$ cat src/rtl/regfile_wb_arbiter.sv
// Two-source write-back arbiter: per-source FIFOs, round-robin grant onto one register write port.
// Latency: accept at E0, write port registered at E1, register set captures at E2.
// Backpressure: per-source ready = FIFO not full; no same-edge pass-through.
module regfile_wb_arbiter #(
  parameter int DATA_W     = 32,
  parameter int ADDR_W     = 5,
  parameter int FIFO_DEPTH = 2
) (
  input  logic                     i_clk,
  input  logic                     i_rst,
  input  logic                     i_a_valid,
  output logic                     o_a_ready,
  input  logic [ADDR_W-1:0]        i_a_addr,
  input  logic [DATA_W-1:0]        i_a_data,
  input  logic                     i_b_valid,
  output logic                     o_b_ready,
  input  logic [ADDR_W-1:0]        i_b_addr,
  input  logic [DATA_W-1:0]        i_b_data,
  output logic [ADDR_W-1:0]        o_wr_addr,
  output logic [DATA_W-1:0]        o_wr_data,
  output logic                     o_wr_wren,
  output logic [(1<<ADDR_W)-1:0]   o_pending,
  output logic                     o_idle
);

  localparam int PW = $clog2(FIFO_DEPTH);
  localparam int CW = $clog2(FIFO_DEPTH + 1);

  typedef struct packed {
    logic [ADDR_W-1:0] addr;
    logic [DATA_W-1:0] data;
  } wb_t;

  wb_t           mem_a [FIFO_DEPTH];
  wb_t           mem_b [FIFO_DEPTH];
  logic [PW-1:0] wp_a, rp_a, wp_b, rp_b;
  logic [CW-1:0] cnt_a, cnt_b;
  logic          run;
  logic          rr;
  logic          acc_a, acc_b, push_a, push_b;
  logic          ne_a, ne_b, gnt_a, gnt_b;

  // run keeps ready low until the first edge after reset release
  assign o_a_ready = run && (cnt_a != CW'(FIFO_DEPTH));
  assign o_b_ready = run && (cnt_b != CW'(FIFO_DEPTH));

  assign acc_a  = i_a_valid && o_a_ready;
  assign acc_b  = i_b_valid && o_b_ready;
  // x0 writes complete the handshake but are dropped here
  assign push_a = acc_a && (i_a_addr != '0);
  assign push_b = acc_b && (i_b_addr != '0);

  assign ne_a  = (cnt_a != '0);
  assign ne_b  = (cnt_b != '0);
  assign gnt_a = ne_a && (!ne_b || !rr);
  assign gnt_b = ne_b && !gnt_a;

  assign o_idle = !ne_a && !ne_b && !o_wr_wren;

  always_ff @(posedge i_clk) begin
    if (push_a) mem_a[wp_a] <= {i_a_addr, i_a_data};
    if (push_b) mem_b[wp_b] <= {i_b_addr, i_b_data};
  end

  always_ff @(posedge i_clk or negedge i_rst) begin
    if (!i_rst) begin
      run       <= 1'b0;
      rr        <= 1'b0;
      wp_a      <= '0;
      rp_a      <= '0;
      cnt_a     <= '0;
      wp_b      <= '0;
      rp_b      <= '0;
      cnt_b     <= '0;
      o_wr_wren <= 1'b0;
      o_wr_addr <= '0;
      o_wr_data <= '0;
    end else begin
      run <= 1'b1;
      if (push_a) wp_a <= wp_a + 1'b1;
      if (gnt_a)  rp_a <= rp_a + 1'b1;
      cnt_a <= cnt_a + CW'(push_a) - CW'(gnt_a);
      if (push_b) wp_b <= wp_b + 1'b1;
      if (gnt_b)  rp_b <= rp_b + 1'b1;
      cnt_b <= cnt_b + CW'(push_b) - CW'(gnt_b);

      // rr points away from whoever was just served
      if (gnt_a || gnt_b) rr <= gnt_a;

      o_wr_wren <= gnt_a || gnt_b;
      if (gnt_a) begin
        o_wr_addr <= mem_a[rp_a].addr;
        o_wr_data <= mem_a[rp_a].data;
      end else if (gnt_b) begin
        o_wr_addr <= mem_b[rp_b].addr;
        o_wr_data <= mem_b[rp_b].data;
      end
    end
  end

  always_comb begin
    o_pending = '0;
    for (int i = 0; i < FIFO_DEPTH; i++) begin
      if (CW'(i) < cnt_a) o_pending[mem_a[rp_a + PW'(i)].addr] = 1'b1;
      if (CW'(i) < cnt_b) o_pending[mem_b[rp_b + PW'(i)].addr] = 1'b1;
    end
    if (o_wr_wren) o_pending[o_wr_addr] = 1'b1;
  end

endmodule

$ cat config.mk
export PLATFORM = ihp-sg13g2
export DESIGN_NAME = regfile_wb_arbiter
export DESIGN_NICKNAME = d
export VERILOG_FILES = /design/src/rtl/regfile_wb_arbiter.sv
export SDC_FILE = /design/constraint.sdc
export NUM_CORES = 1
export LEC_CHECK = 0
export ABC_CLOCK_PERIOD_IN_PS = 1400
export BUFFER_PORTS_ARGS = -buffer_cell sg13g2_buf_4
export CORE_MARGIN = 30
export CORE_UTILIZATION = 58
export DETAILED_ROUTE_END_ITERATION = 16
export PLACE_DENSITY = 0.92
export SLEW_MARGIN = 20
export SYNTH_ARGS = -nofsm -noshare
export SYNTH_HDL_FRONTEND = slang
export SYNTH_SLANG_ARGS = --single-unit
export TNS_END_PERCENT = 10
$ cat constraint.sdc
create_clock -name i_clk -period 1.4 [get_ports i_clk]
set_input_delay 0.14 -clock i_clk [delete_from_list [all_inputs] [get_ports i_clk]]
set_output_delay 0.14 -clock i_clk [all_outputs]
set_load 0.05 [all_outputs]
==> results by group, run 1 <==
Timing
  – Worst slew pin tran: 0.2983 ns
  – Share of the clock period used by the worst path after layout: 121.6%
  – Worst setup skew after layout: 0.008449 ns
  – Final number of hold-violating endpoints: 0
  – Pins Over Slew Limit: 0
  – Tmin final: 1.702 ns
  – Post-layout worst setup margin: -0.3020 ns
  – Hold slack final: 0.07046 ns
  – Sum of negative setup slack: -8.028 ns
  – Slew headroom: 88.10%
  – Final setup violation count: 33
  – Highest Clock Rate: 587.5 MHz
  – Unrepaired setup endpoints after global routing: yes
  – Max-fanout violation count: 1

Detailed routing
  – Violation count after the first detailed-route iteration: 834
  – Average detailed-routed wire length per instance: 30.59 um
  – Post-detailed-routing wire length: 47.45 mm
  – Number of detailed-route iterations in the first pass: 5
  – Final ANT Viol Nets: 0
  – Total via count after detailed routing: 9,683
  – Routed vias/inst: 6.243
  – Remaining DRCs: 0

Logic synthesis
  – Post-synthesis area per instance: 18.54 um^2
  – Leading register cell type out of synthesis: sg13g2_dfrbpq_1
  – Top cell type's share of synthesized area: 48.90%
  – Most used standard cells in the synthesized netlist: 196 x sg13g2_dfrbpq_1, 194 x sg13g2_mux2_1, 115 x sg13g2_nor2_1, 105 x sg13g2_a21oi_1, 67 x sg13g2_nor2b_1
  – Ranking of synthesized cells by area: sg13g2_dfrbpq_1 49%, sg13g2_mux2_1 18%, sg13g2_a21oi_1 4.9%
  – Count of mapped cells out of synthesis: 1,059
  – Portion of the post-synthesis area used by sequential elements: 48.90%
  – YS warnings: 1
  – Register bit count reported by yosys: 196
  – Library cell with the largest summed area after synthesis: sg13g2_dfrbpq_1
  – Most numerous cell in the Yosys netlist: sg13g2_dfrbpq_1
  – Number of distinct library cell variants in the gate-level netlist after synthesis: 36
  – Post-synth design cell area: 0.01964 mm^2

Placement
  – Post-placement worst setup slack: -0.01608 ns
  – Count of buffers inserted at the top-level ports: 150
  – HPWL Detailed: 33.62 mm
  – Post-Place Cell Area: 0.02282 mm^2
  – Final RePlAce weighted congestion: 0.5397

Power and ir drop
  – Peak ir drop on the vdd network: 0.02093 V
  – LEAKAGE: 0.7044 uW
  – Power density relative to cell area: 1153 mW/mm^2
  – Share of total power consumed by net switching: 31.78%
  – Internal power contribution: 20,550 uW
  – Sequential Power Share: 42.6%
  – Switching Power: 9572 uW
  – Combinational fraction of design power: 40.3%
  – Clock power share: 17.1%

Finish
  – Synth-to-Final Area Change: 33.00%
  – Layout Cell Area excl Fill: 0.02611 mm^2
  – Share of post-route cells with drive strength above 1: 20.37%
  – Number of filler instances in the final layout: 1,209
  – Antenna cells: 0
  – Net count reported at finish: 1,627

Run
  – Number of max-cap violations: 0

Clock tree
  – Clock tree root driver cell: sg13g2_buf_8
  – Clock transition time at the flip-flop clock pins of the worst setup and hold paths: 0.03 ns
  – CTS tree: built
  – Sinks on the clock net: 196
  – H-tree level count: 5
  – Number of buffers between clock root and the deepest sink: 3
  – CTS buffer count: 49
  – Clock Latency Late Sink: 0.38 ns

Floorplanning
  – Row cnt: 48
  – Core Area: 0.03327 mm^2
  – Total Die Area: 0.05953 mm^2
  – Starting Density: 59.02%
  – Num tapcells: 0
  – Die Span X: 244.0 um
  – Die Ht: 244.0 um
  – Ports placed on the boundary: 151

GRT
  – Number of global-route vias before repair: 9,592
  – Maximum number of pins on one net before global-route repair: 17
  – Global-route congestion overflow total: 0
  – Antenna violations before repair: 0
  – Total global routing track utilization: 10.42%
  – First-pass GRT wire length: 70.85 mm

Critical path
  – Critical path fanouts, max: 8
  – Type of the worst setup path: reg2out
  – Endpoint arrival time on the critical path: 1.56 ns
  – Data required time at the worst endpoint: 1.26 ns
  – Startpoint class of the critical path: flop
  – Crit. End Element: primary output

Status
  – Run status: finished, violations left
  – Violations in the final reports: fanout limit, setup timing

Worst hold path
  – Class of the worst hold path: in2reg
==> what timing repair did <==
| action | CTS | global route |
|---|---|---|
| hold buffers | 75 | 1 |
| setup endpoints to repair | 33 | 92 |
| resized for setup | 39 | 41 |
| pin swaps | 27 | 23 |
| hold endpoints to repair | 152 | 1 |
| setup buffers | 8 | 16 |
==> final timing paths <==
check,start,endpoint,slack [ns],cells after the start
min reg2reg,o_wr_data[3]$_DFFE_PN0P_,o_wr_data[3]$_DFFE_PN0P_,0.28,2
max reg2reg,cnt_b[0]$_DFF_PN0_,mem_b[0][4]$_DFFE_PP_,0.08,7
max,rp_a$_DFFE_PN0P_,o_pending[28],-0.30,6
min in group asynchronous,i_rst,o_wr_data[7]$_DFFE_PN0P_,0.38,2
min,i_b_valid,cnt_b[0]$_DFF_PN0_,0.07,3
max in group asynchronous,i_rst,o_wr_data[29]$_DFFE_PN0P_,0.61,4
==> power groups by stage <==
stage               Combinational [uW]  Clock (uW)  Sequential [uW]
global route                     13000        5400            13100
CTS                              11600        5140            12800
global placement                 10700           0            12700
finish                           12100        5140            12800
detailed placement               11000           0            12800
floorplan                         7550           0            13000
==> cell families after synthesis <==
family          synth area share, %
other cells                 0.03696
buf+inv                       7.153
flops                         48.90
simple gates                  15.15
mux                           17.93
compound gates                10.32
xor+xnor                     0.5175
==> registers in the layout, indices dropped and copies added (netlist names) <==
| register | count |
|---|---|
| o_wr_wren | 1 |
| wp_a | 1 |
| wp_b | 1 |
| cnt_b | 2 |
| run | 1 |
| cnt_a | 2 |
| mem_b | 74 |
| mem_a | 74 |
| rp_b | 1 |
| rr | 1 |
| o_wr_data | 32 |
| rp_a | 1 |
| o_wr_addr | 5 |
==> worst max-delay path: stages, from the launching register on <==
cell	delay [ns]
sg13g2_dfrbpq_2	0.24
sg13g2_buf_8	0.11
sg13g2_nand2b_1	0.11
sg13g2_o21ai_1	0.24
sg13g2_nand3b_1	0.23
sg13g2_nand4_1	0.11
sg13g2_buf_4	0.15
==> stage by stage <==
step           power (uW)  std cells  util, %
5_1_grt             31450       1551    78.50
6_report            30120       1551    78.50
2_1_floorplan       20530       1207        -
3_3_place_gp        23350       1399    68.60
3_5_place_dp        23810       1399    68.60
4_1_cts             29460       1534    77.54
==> area by class of cell <==
class / instances / area (um^2) / area share (%)
Sequential cell: 196 / 9609 / 36.80
Multi-Input combinational cell: 756 / 8735 / 33.45
Timing Repair Buffer: 386 / 5104 / 19.54
Clock buffer: 49 / 1504 / 5.760
Tie cell: 149 / 1081 / 4.141
Inverter: 11 / 59.88 / 0.2293
Clock inverter: 4 / 21.77 / 0.08337
==> placed cells by master (no fill, tap or decap), types with 2 or more instances in the layout <==
cell	count
sg13g2_dfrbpq_1	192
sg13g2_mux2_1	188
sg13g2_buf_4	162
sg13g2_tiehi	149
sg13g2_nor2_1	105
sg13g2_a21oi_1	103
sg13g2_buf_1	91
sg13g2_dlygate4sd3_1	76
sg13g2_nor2b_1	58
sg13g2_buf_8	56
sg13g2_nand2_1	55
sg13g2_o21ai_1	44
sg13g2_a22oi_1	36
sg13g2_buf_2	34
sg13g2_and2_1	22
sg13g2_or2_1	17
sg13g2_nand2b_1	16
sg13g2_a221oi_1	16
sg13g2_buf_16	16
sg13g2_inv_1	15
sg13g2_nor2b_2	13
sg13g2_nand4_1	12
sg13g2_nand3_1	11
sg13g2_nor2_2	10
sg13g2_mux2_2	6
sg13g2_nor3_1	5
sg13g2_and3_1	5
sg13g2_a21o_1	4
sg13g2_and2_2	4
sg13g2_xnor2_1	4
sg13g2_dfrbpq_2	4
sg13g2_nand2b_2	3
sg13g2_nand3b_1	3
sg13g2_xor2_1	3
sg13g2_nand2_2	2
sg13g2_nor4_1	2
sg13g2_and3_2	2
sg13g2_or4_1	2
sg13g2_a21oi_2	2
==> routing by layer <==
| layer | vias up | wire length [um] | global-route usage [%] |
|---|---|---|---|
| Metal5 | - | 49 | 0 |
| Metal4 | 17 | 3581 | 0.7207 |
| Metal3 | 536 | 18960 | 14.70 |
| Metal2 | 4469 | 24860 | 27.72 |
| Metal1 | 4661 | - | - |
(Power assumes the default switching activity.)
==> run 2, diff against run 1 <==
--- a/config.mk
+++ b/config.mk
@@ -5,7 +5,7 @@
 export SDC_FILE = /design/constraint.sdc
 export NUM_CORES = 1
 export LEC_CHECK = 0
-export ABC_CLOCK_PERIOD_IN_PS = 1400
+export ABC_CLOCK_PERIOD_IN_PS = 1800
 export BUFFER_PORTS_ARGS = -buffer_cell sg13g2_buf_4
 export CORE_MARGIN = 30
 export CORE_UTILIZATION = 58
==> constraint.sdc (replaced) <==
create_clock -name i_clk -period 1.8 [get_ports i_clk]
set_input_delay 0.18 -clock i_clk [delete_from_list [all_inputs] [get_ports i_clk]]
set_output_delay 0.18 -clock i_clk [all_outputs]
set_load 0.05 [all_outputs]
==> run 2 against run 1 <==
  * The flow finishes with violations (fanout limit)
  * Clock skew grew 0.0045 ns
  * Clock power shrank 22%
  * Design area shrank 2.5%
  * Sequential share of layout area grew 0.95 points
  * First-iteration DRC count shrank 20%
  * Via count shrank 2.4%
  * Global-route usage is essentially flat
  * Die area is the same
  * Register-to-register slack gained 0.11 ns
  * Largest power group unchanged
  * Highest routed layer unchanged
==> results by group, run 2 (synthesized netlist as in run 1, its figures left out) <==
Worst hold path
  – Cells on Worst Hold Path: 2
  – Class of the worst hold path: in2reg

Timing
  – Highest Clock Rate: 563.9 MHz
  – Slew headroom: 83.01%
  – Worst slew pin tran: 0.4260 ns
  – Share of the clock period used by the worst path after layout: 98.51%
  – Sum of negative setup slack: 0 ns
  – Max-fanout violation count: 1
  – Final setup violation count: 0
  – Unrepaired setup endpoints after global routing: yes
  – Final number of hold-violating endpoints: 0
  – Pins Over Slew Limit: 0
  – Post-layout worst setup margin: 0.02678 ns
  – Tmin final: 1.773 ns
  – Worst setup skew after layout: 0.01298 ns

Floorplanning
  – Core Area: 0.03327 mm^2
  – Row cnt: 48
  – Die Span X: 244.0 um
  – Ports placed on the boundary: 151
  – Total Die Area: 0.05953 mm^2
  – Starting Density: 59.02%
  – Die Ht: 244.0 um
  – Num tapcells: 0

Detailed routing
  – Routed vias/inst: 6.285
  – Total via count after detailed routing: 9,453
  – Metal4 routed wirelength: 3.963 mm
  – Final ANT Viol Nets: 0
  – Metal3 wire length: 19.21 mm
  – Highest layer used for signal routing: Metal5
  – Average detailed-routed wire length per instance: 31.80 um
  – Post-detailed-routing wire length: 47.82 mm
  – Violation count after the first detailed-route iteration: 669
  – Post-route Metal2 wirelength: 24.59 mm
  – Remaining DRCs: 0
  – Number of detailed-route iterations in the first pass: 5

Power and ir drop
  – Clock power share: 17.4%
  – Share of total power consumed by net switching: 32.42%
  – Post-layout total power: 23,040 uW
  – Internal power contribution: 15,570 uW
  – Power density relative to cell area: 905.3 mW/mm^2
  – LEAKAGE: 0.7315 uW
  – Combinational fraction of design power: 39.2%
  – Switching Power: 7469 uW
  – Peak ir drop on the vdd network: 0.01014 V
  – Sequential Power Share: 43.4%

Clock tree
  – Clock transition time at the flip-flop clock pins of the worst setup and hold paths: 0.03 ns
  – Clock tree root driver cell: sg13g2_buf_8
  – Clock Latency Late Sink: 0.38 ns
  – H-tree level count: 5
  – CTS tree: built
  – Sinks on the clock net: 196
  – Number of buffers between clock root and the deepest sink: 3
  – CTS buffer count: 49

GRT
  – Antenna violations before repair: 0
  – Maximum number of pins on one net before global-route repair: 17
  – Global-route congestion overflow total: 0
  – First-pass GRT wire length: 70.37 mm
  – Total global routing track utilization: 10.43%
  – Number of global-route vias before repair: 9,356

Critical path
  – Worst path most repeated cell: sg13g2_nand2b_1
  – Startpoint class of the critical path: flop
  – Endpoint arrival time on the critical path: 1.59 ns
  – Data required time at the worst endpoint: 1.62 ns
  – Type of the worst setup path: reg2out
  – Cell breakdown of the critical path: mux2_1, nand2b_2, nand2b_1, buf_1, nand2b_1, nand4_1, buf_4
  – Critical path fanouts, max: 7
  – Crit. End Element: primary output
  – Slowest library cell on the worst path: sg13g2_dfrbpq_2
  – Critical Path Max Stage Delay: 0.23 ns
  – R2r worst-path depth: 10

Finish
  – Net count reported at finish: 1,580
  – Finished Layout Cells: 1,504
  – Share of post-route cells with drive strength above 1: 18.02%
  – Synth-to-Final Area Change: 29.61%
  – Most common library cell in the layout ignoring fill and taps: sg13g2_dfrbpq_1
  – Commonest cells after routing, fill and taps aside: 194 x sg13g2_dfrbpq_1, 191 x sg13g2_mux2_1, 156 x sg13g2_buf_4
  – Antenna cells: 0
  – Leading registers by flop count: mem_a (74), mem_b (74), o_wr_data (32)

Placement
  – Post-placement worst setup slack: 0.2037 ns
  – HPWL Detailed: 34.29 mm
  – Count of buffers inserted at the top-level ports: 150
  – Placed Cells incl. Taps: 1,357
  – Final RePlAce weighted congestion: 0.5447

Status
  – Run status: finished, violations left
  – Violations in the final reports: fanout limit

Run
  – Number of max-cap violations: 0
run 2: cell count changes in the layout (fill, tap and decap cells not counted), moves of 5 or more:
cell | before | now
sg13g2_buf_8 | 56 | 43
sg13g2_buf_1 | 91 | 80
sg13g2_nor2b_2 | 13 | 8
sg13g2_nor2b_1 | 58 | 63
sg13g2_buf_4 | 162 | 156
sg13g2_buf_2 | 34 | 19
run 2: final cells by class:
type / instances / area, um^2
Clock buffer: 49 / 1504
Clock inverter: 4 / 21.77
Fill cell: 1241 / 7820
Inverter: 11 / 59.88
Multi-Input combinational cell: 756 / 8715
Sequential cell: 196 / 9605
Tie cell: 149 / 1081
Timing Repair Buffer: 339 / 4462
run 2: per-layer routing:
| layer | track usage [%] | vias up |
|---|---|---|
| Metal2 | 27.36 | 4291 |
| Metal1 | - | 4565 |
| Metal5 | 0 | - |
| Metal3 | 14.91 | 583 |
| Metal4 | 0.8678 | 14 |
run 2: worst paths after layout:
kind	from	to	slack (ns)
min	i_a_data[8]	mem_a[1][8]$_DFFE_PP_	0.02
min reg2reg	o_wr_data[3]$_DFFE_PN0P_	o_wr_data[3]$_DFFE_PN0P_	0.29
max	rp_a$_DFFE_PN0P_	o_pending[10]	0.03
max reg2reg	rp_a$_DFFE_PN0P_	o_wr_data[25]$_DFFE_PN0P_	0.19
min in group asynchronous	i_rst	o_wr_data[25]$_DFFE_PN0P_	0.41
max in group asynchronous	i_rst	o_wr_data[10]$_DFFE_PN0P_	0.82
run 2: timing repair:
action                                  CTS  global route
pin swaps                                 4            19
hold buffers                             65             9
endpoints found under the setup margin   32            33
gates resized for setup                  17            30
endpoints found under the hold margin   115            11
setup buffers                            10            10
run 2: worst max-delay path: cells and delay by family (launching register included):
family / cells / cell delay, ns
DFF: 1 / 0.23
and+or+nand+nor: 4 / 0.50
buffers and inverters: 2 / 0.27
muxes: 1 / 0.22
run 2: metrics by stage:
| step | util (%) | cell area (um^2) | hold WS, ns |
|---|---|---|---|
| 6_report | 76.49 | 25450 | 0.02395 |
| 5_1_grt | 76.49 | 25450 | 0.00002975 |
| 4_1_cts | 75.45 | 25100 | 0.0002429 |
| 3_5_place_dp | 67.12 | 22330 | 0.2795 |
| 3_3_place_gp | 67.12 | 22330 | 0.2751 |
| 2_1_floorplan | - | 20710 | 0.2742 |
run 2: power by group through the flow:
stage | sequential [uW] | clock [uW] | combinational, uW
final | 10000 | 4010 | 9030
after CTS | 9940 | 3970 | 8690
after global routing | 10200 | 4180 | 9680
after detailed placement | 9950 | 0 | 8320
after global placement | 9850 | 0 | 8040
after floorplan | 10100 | 0 | 5870
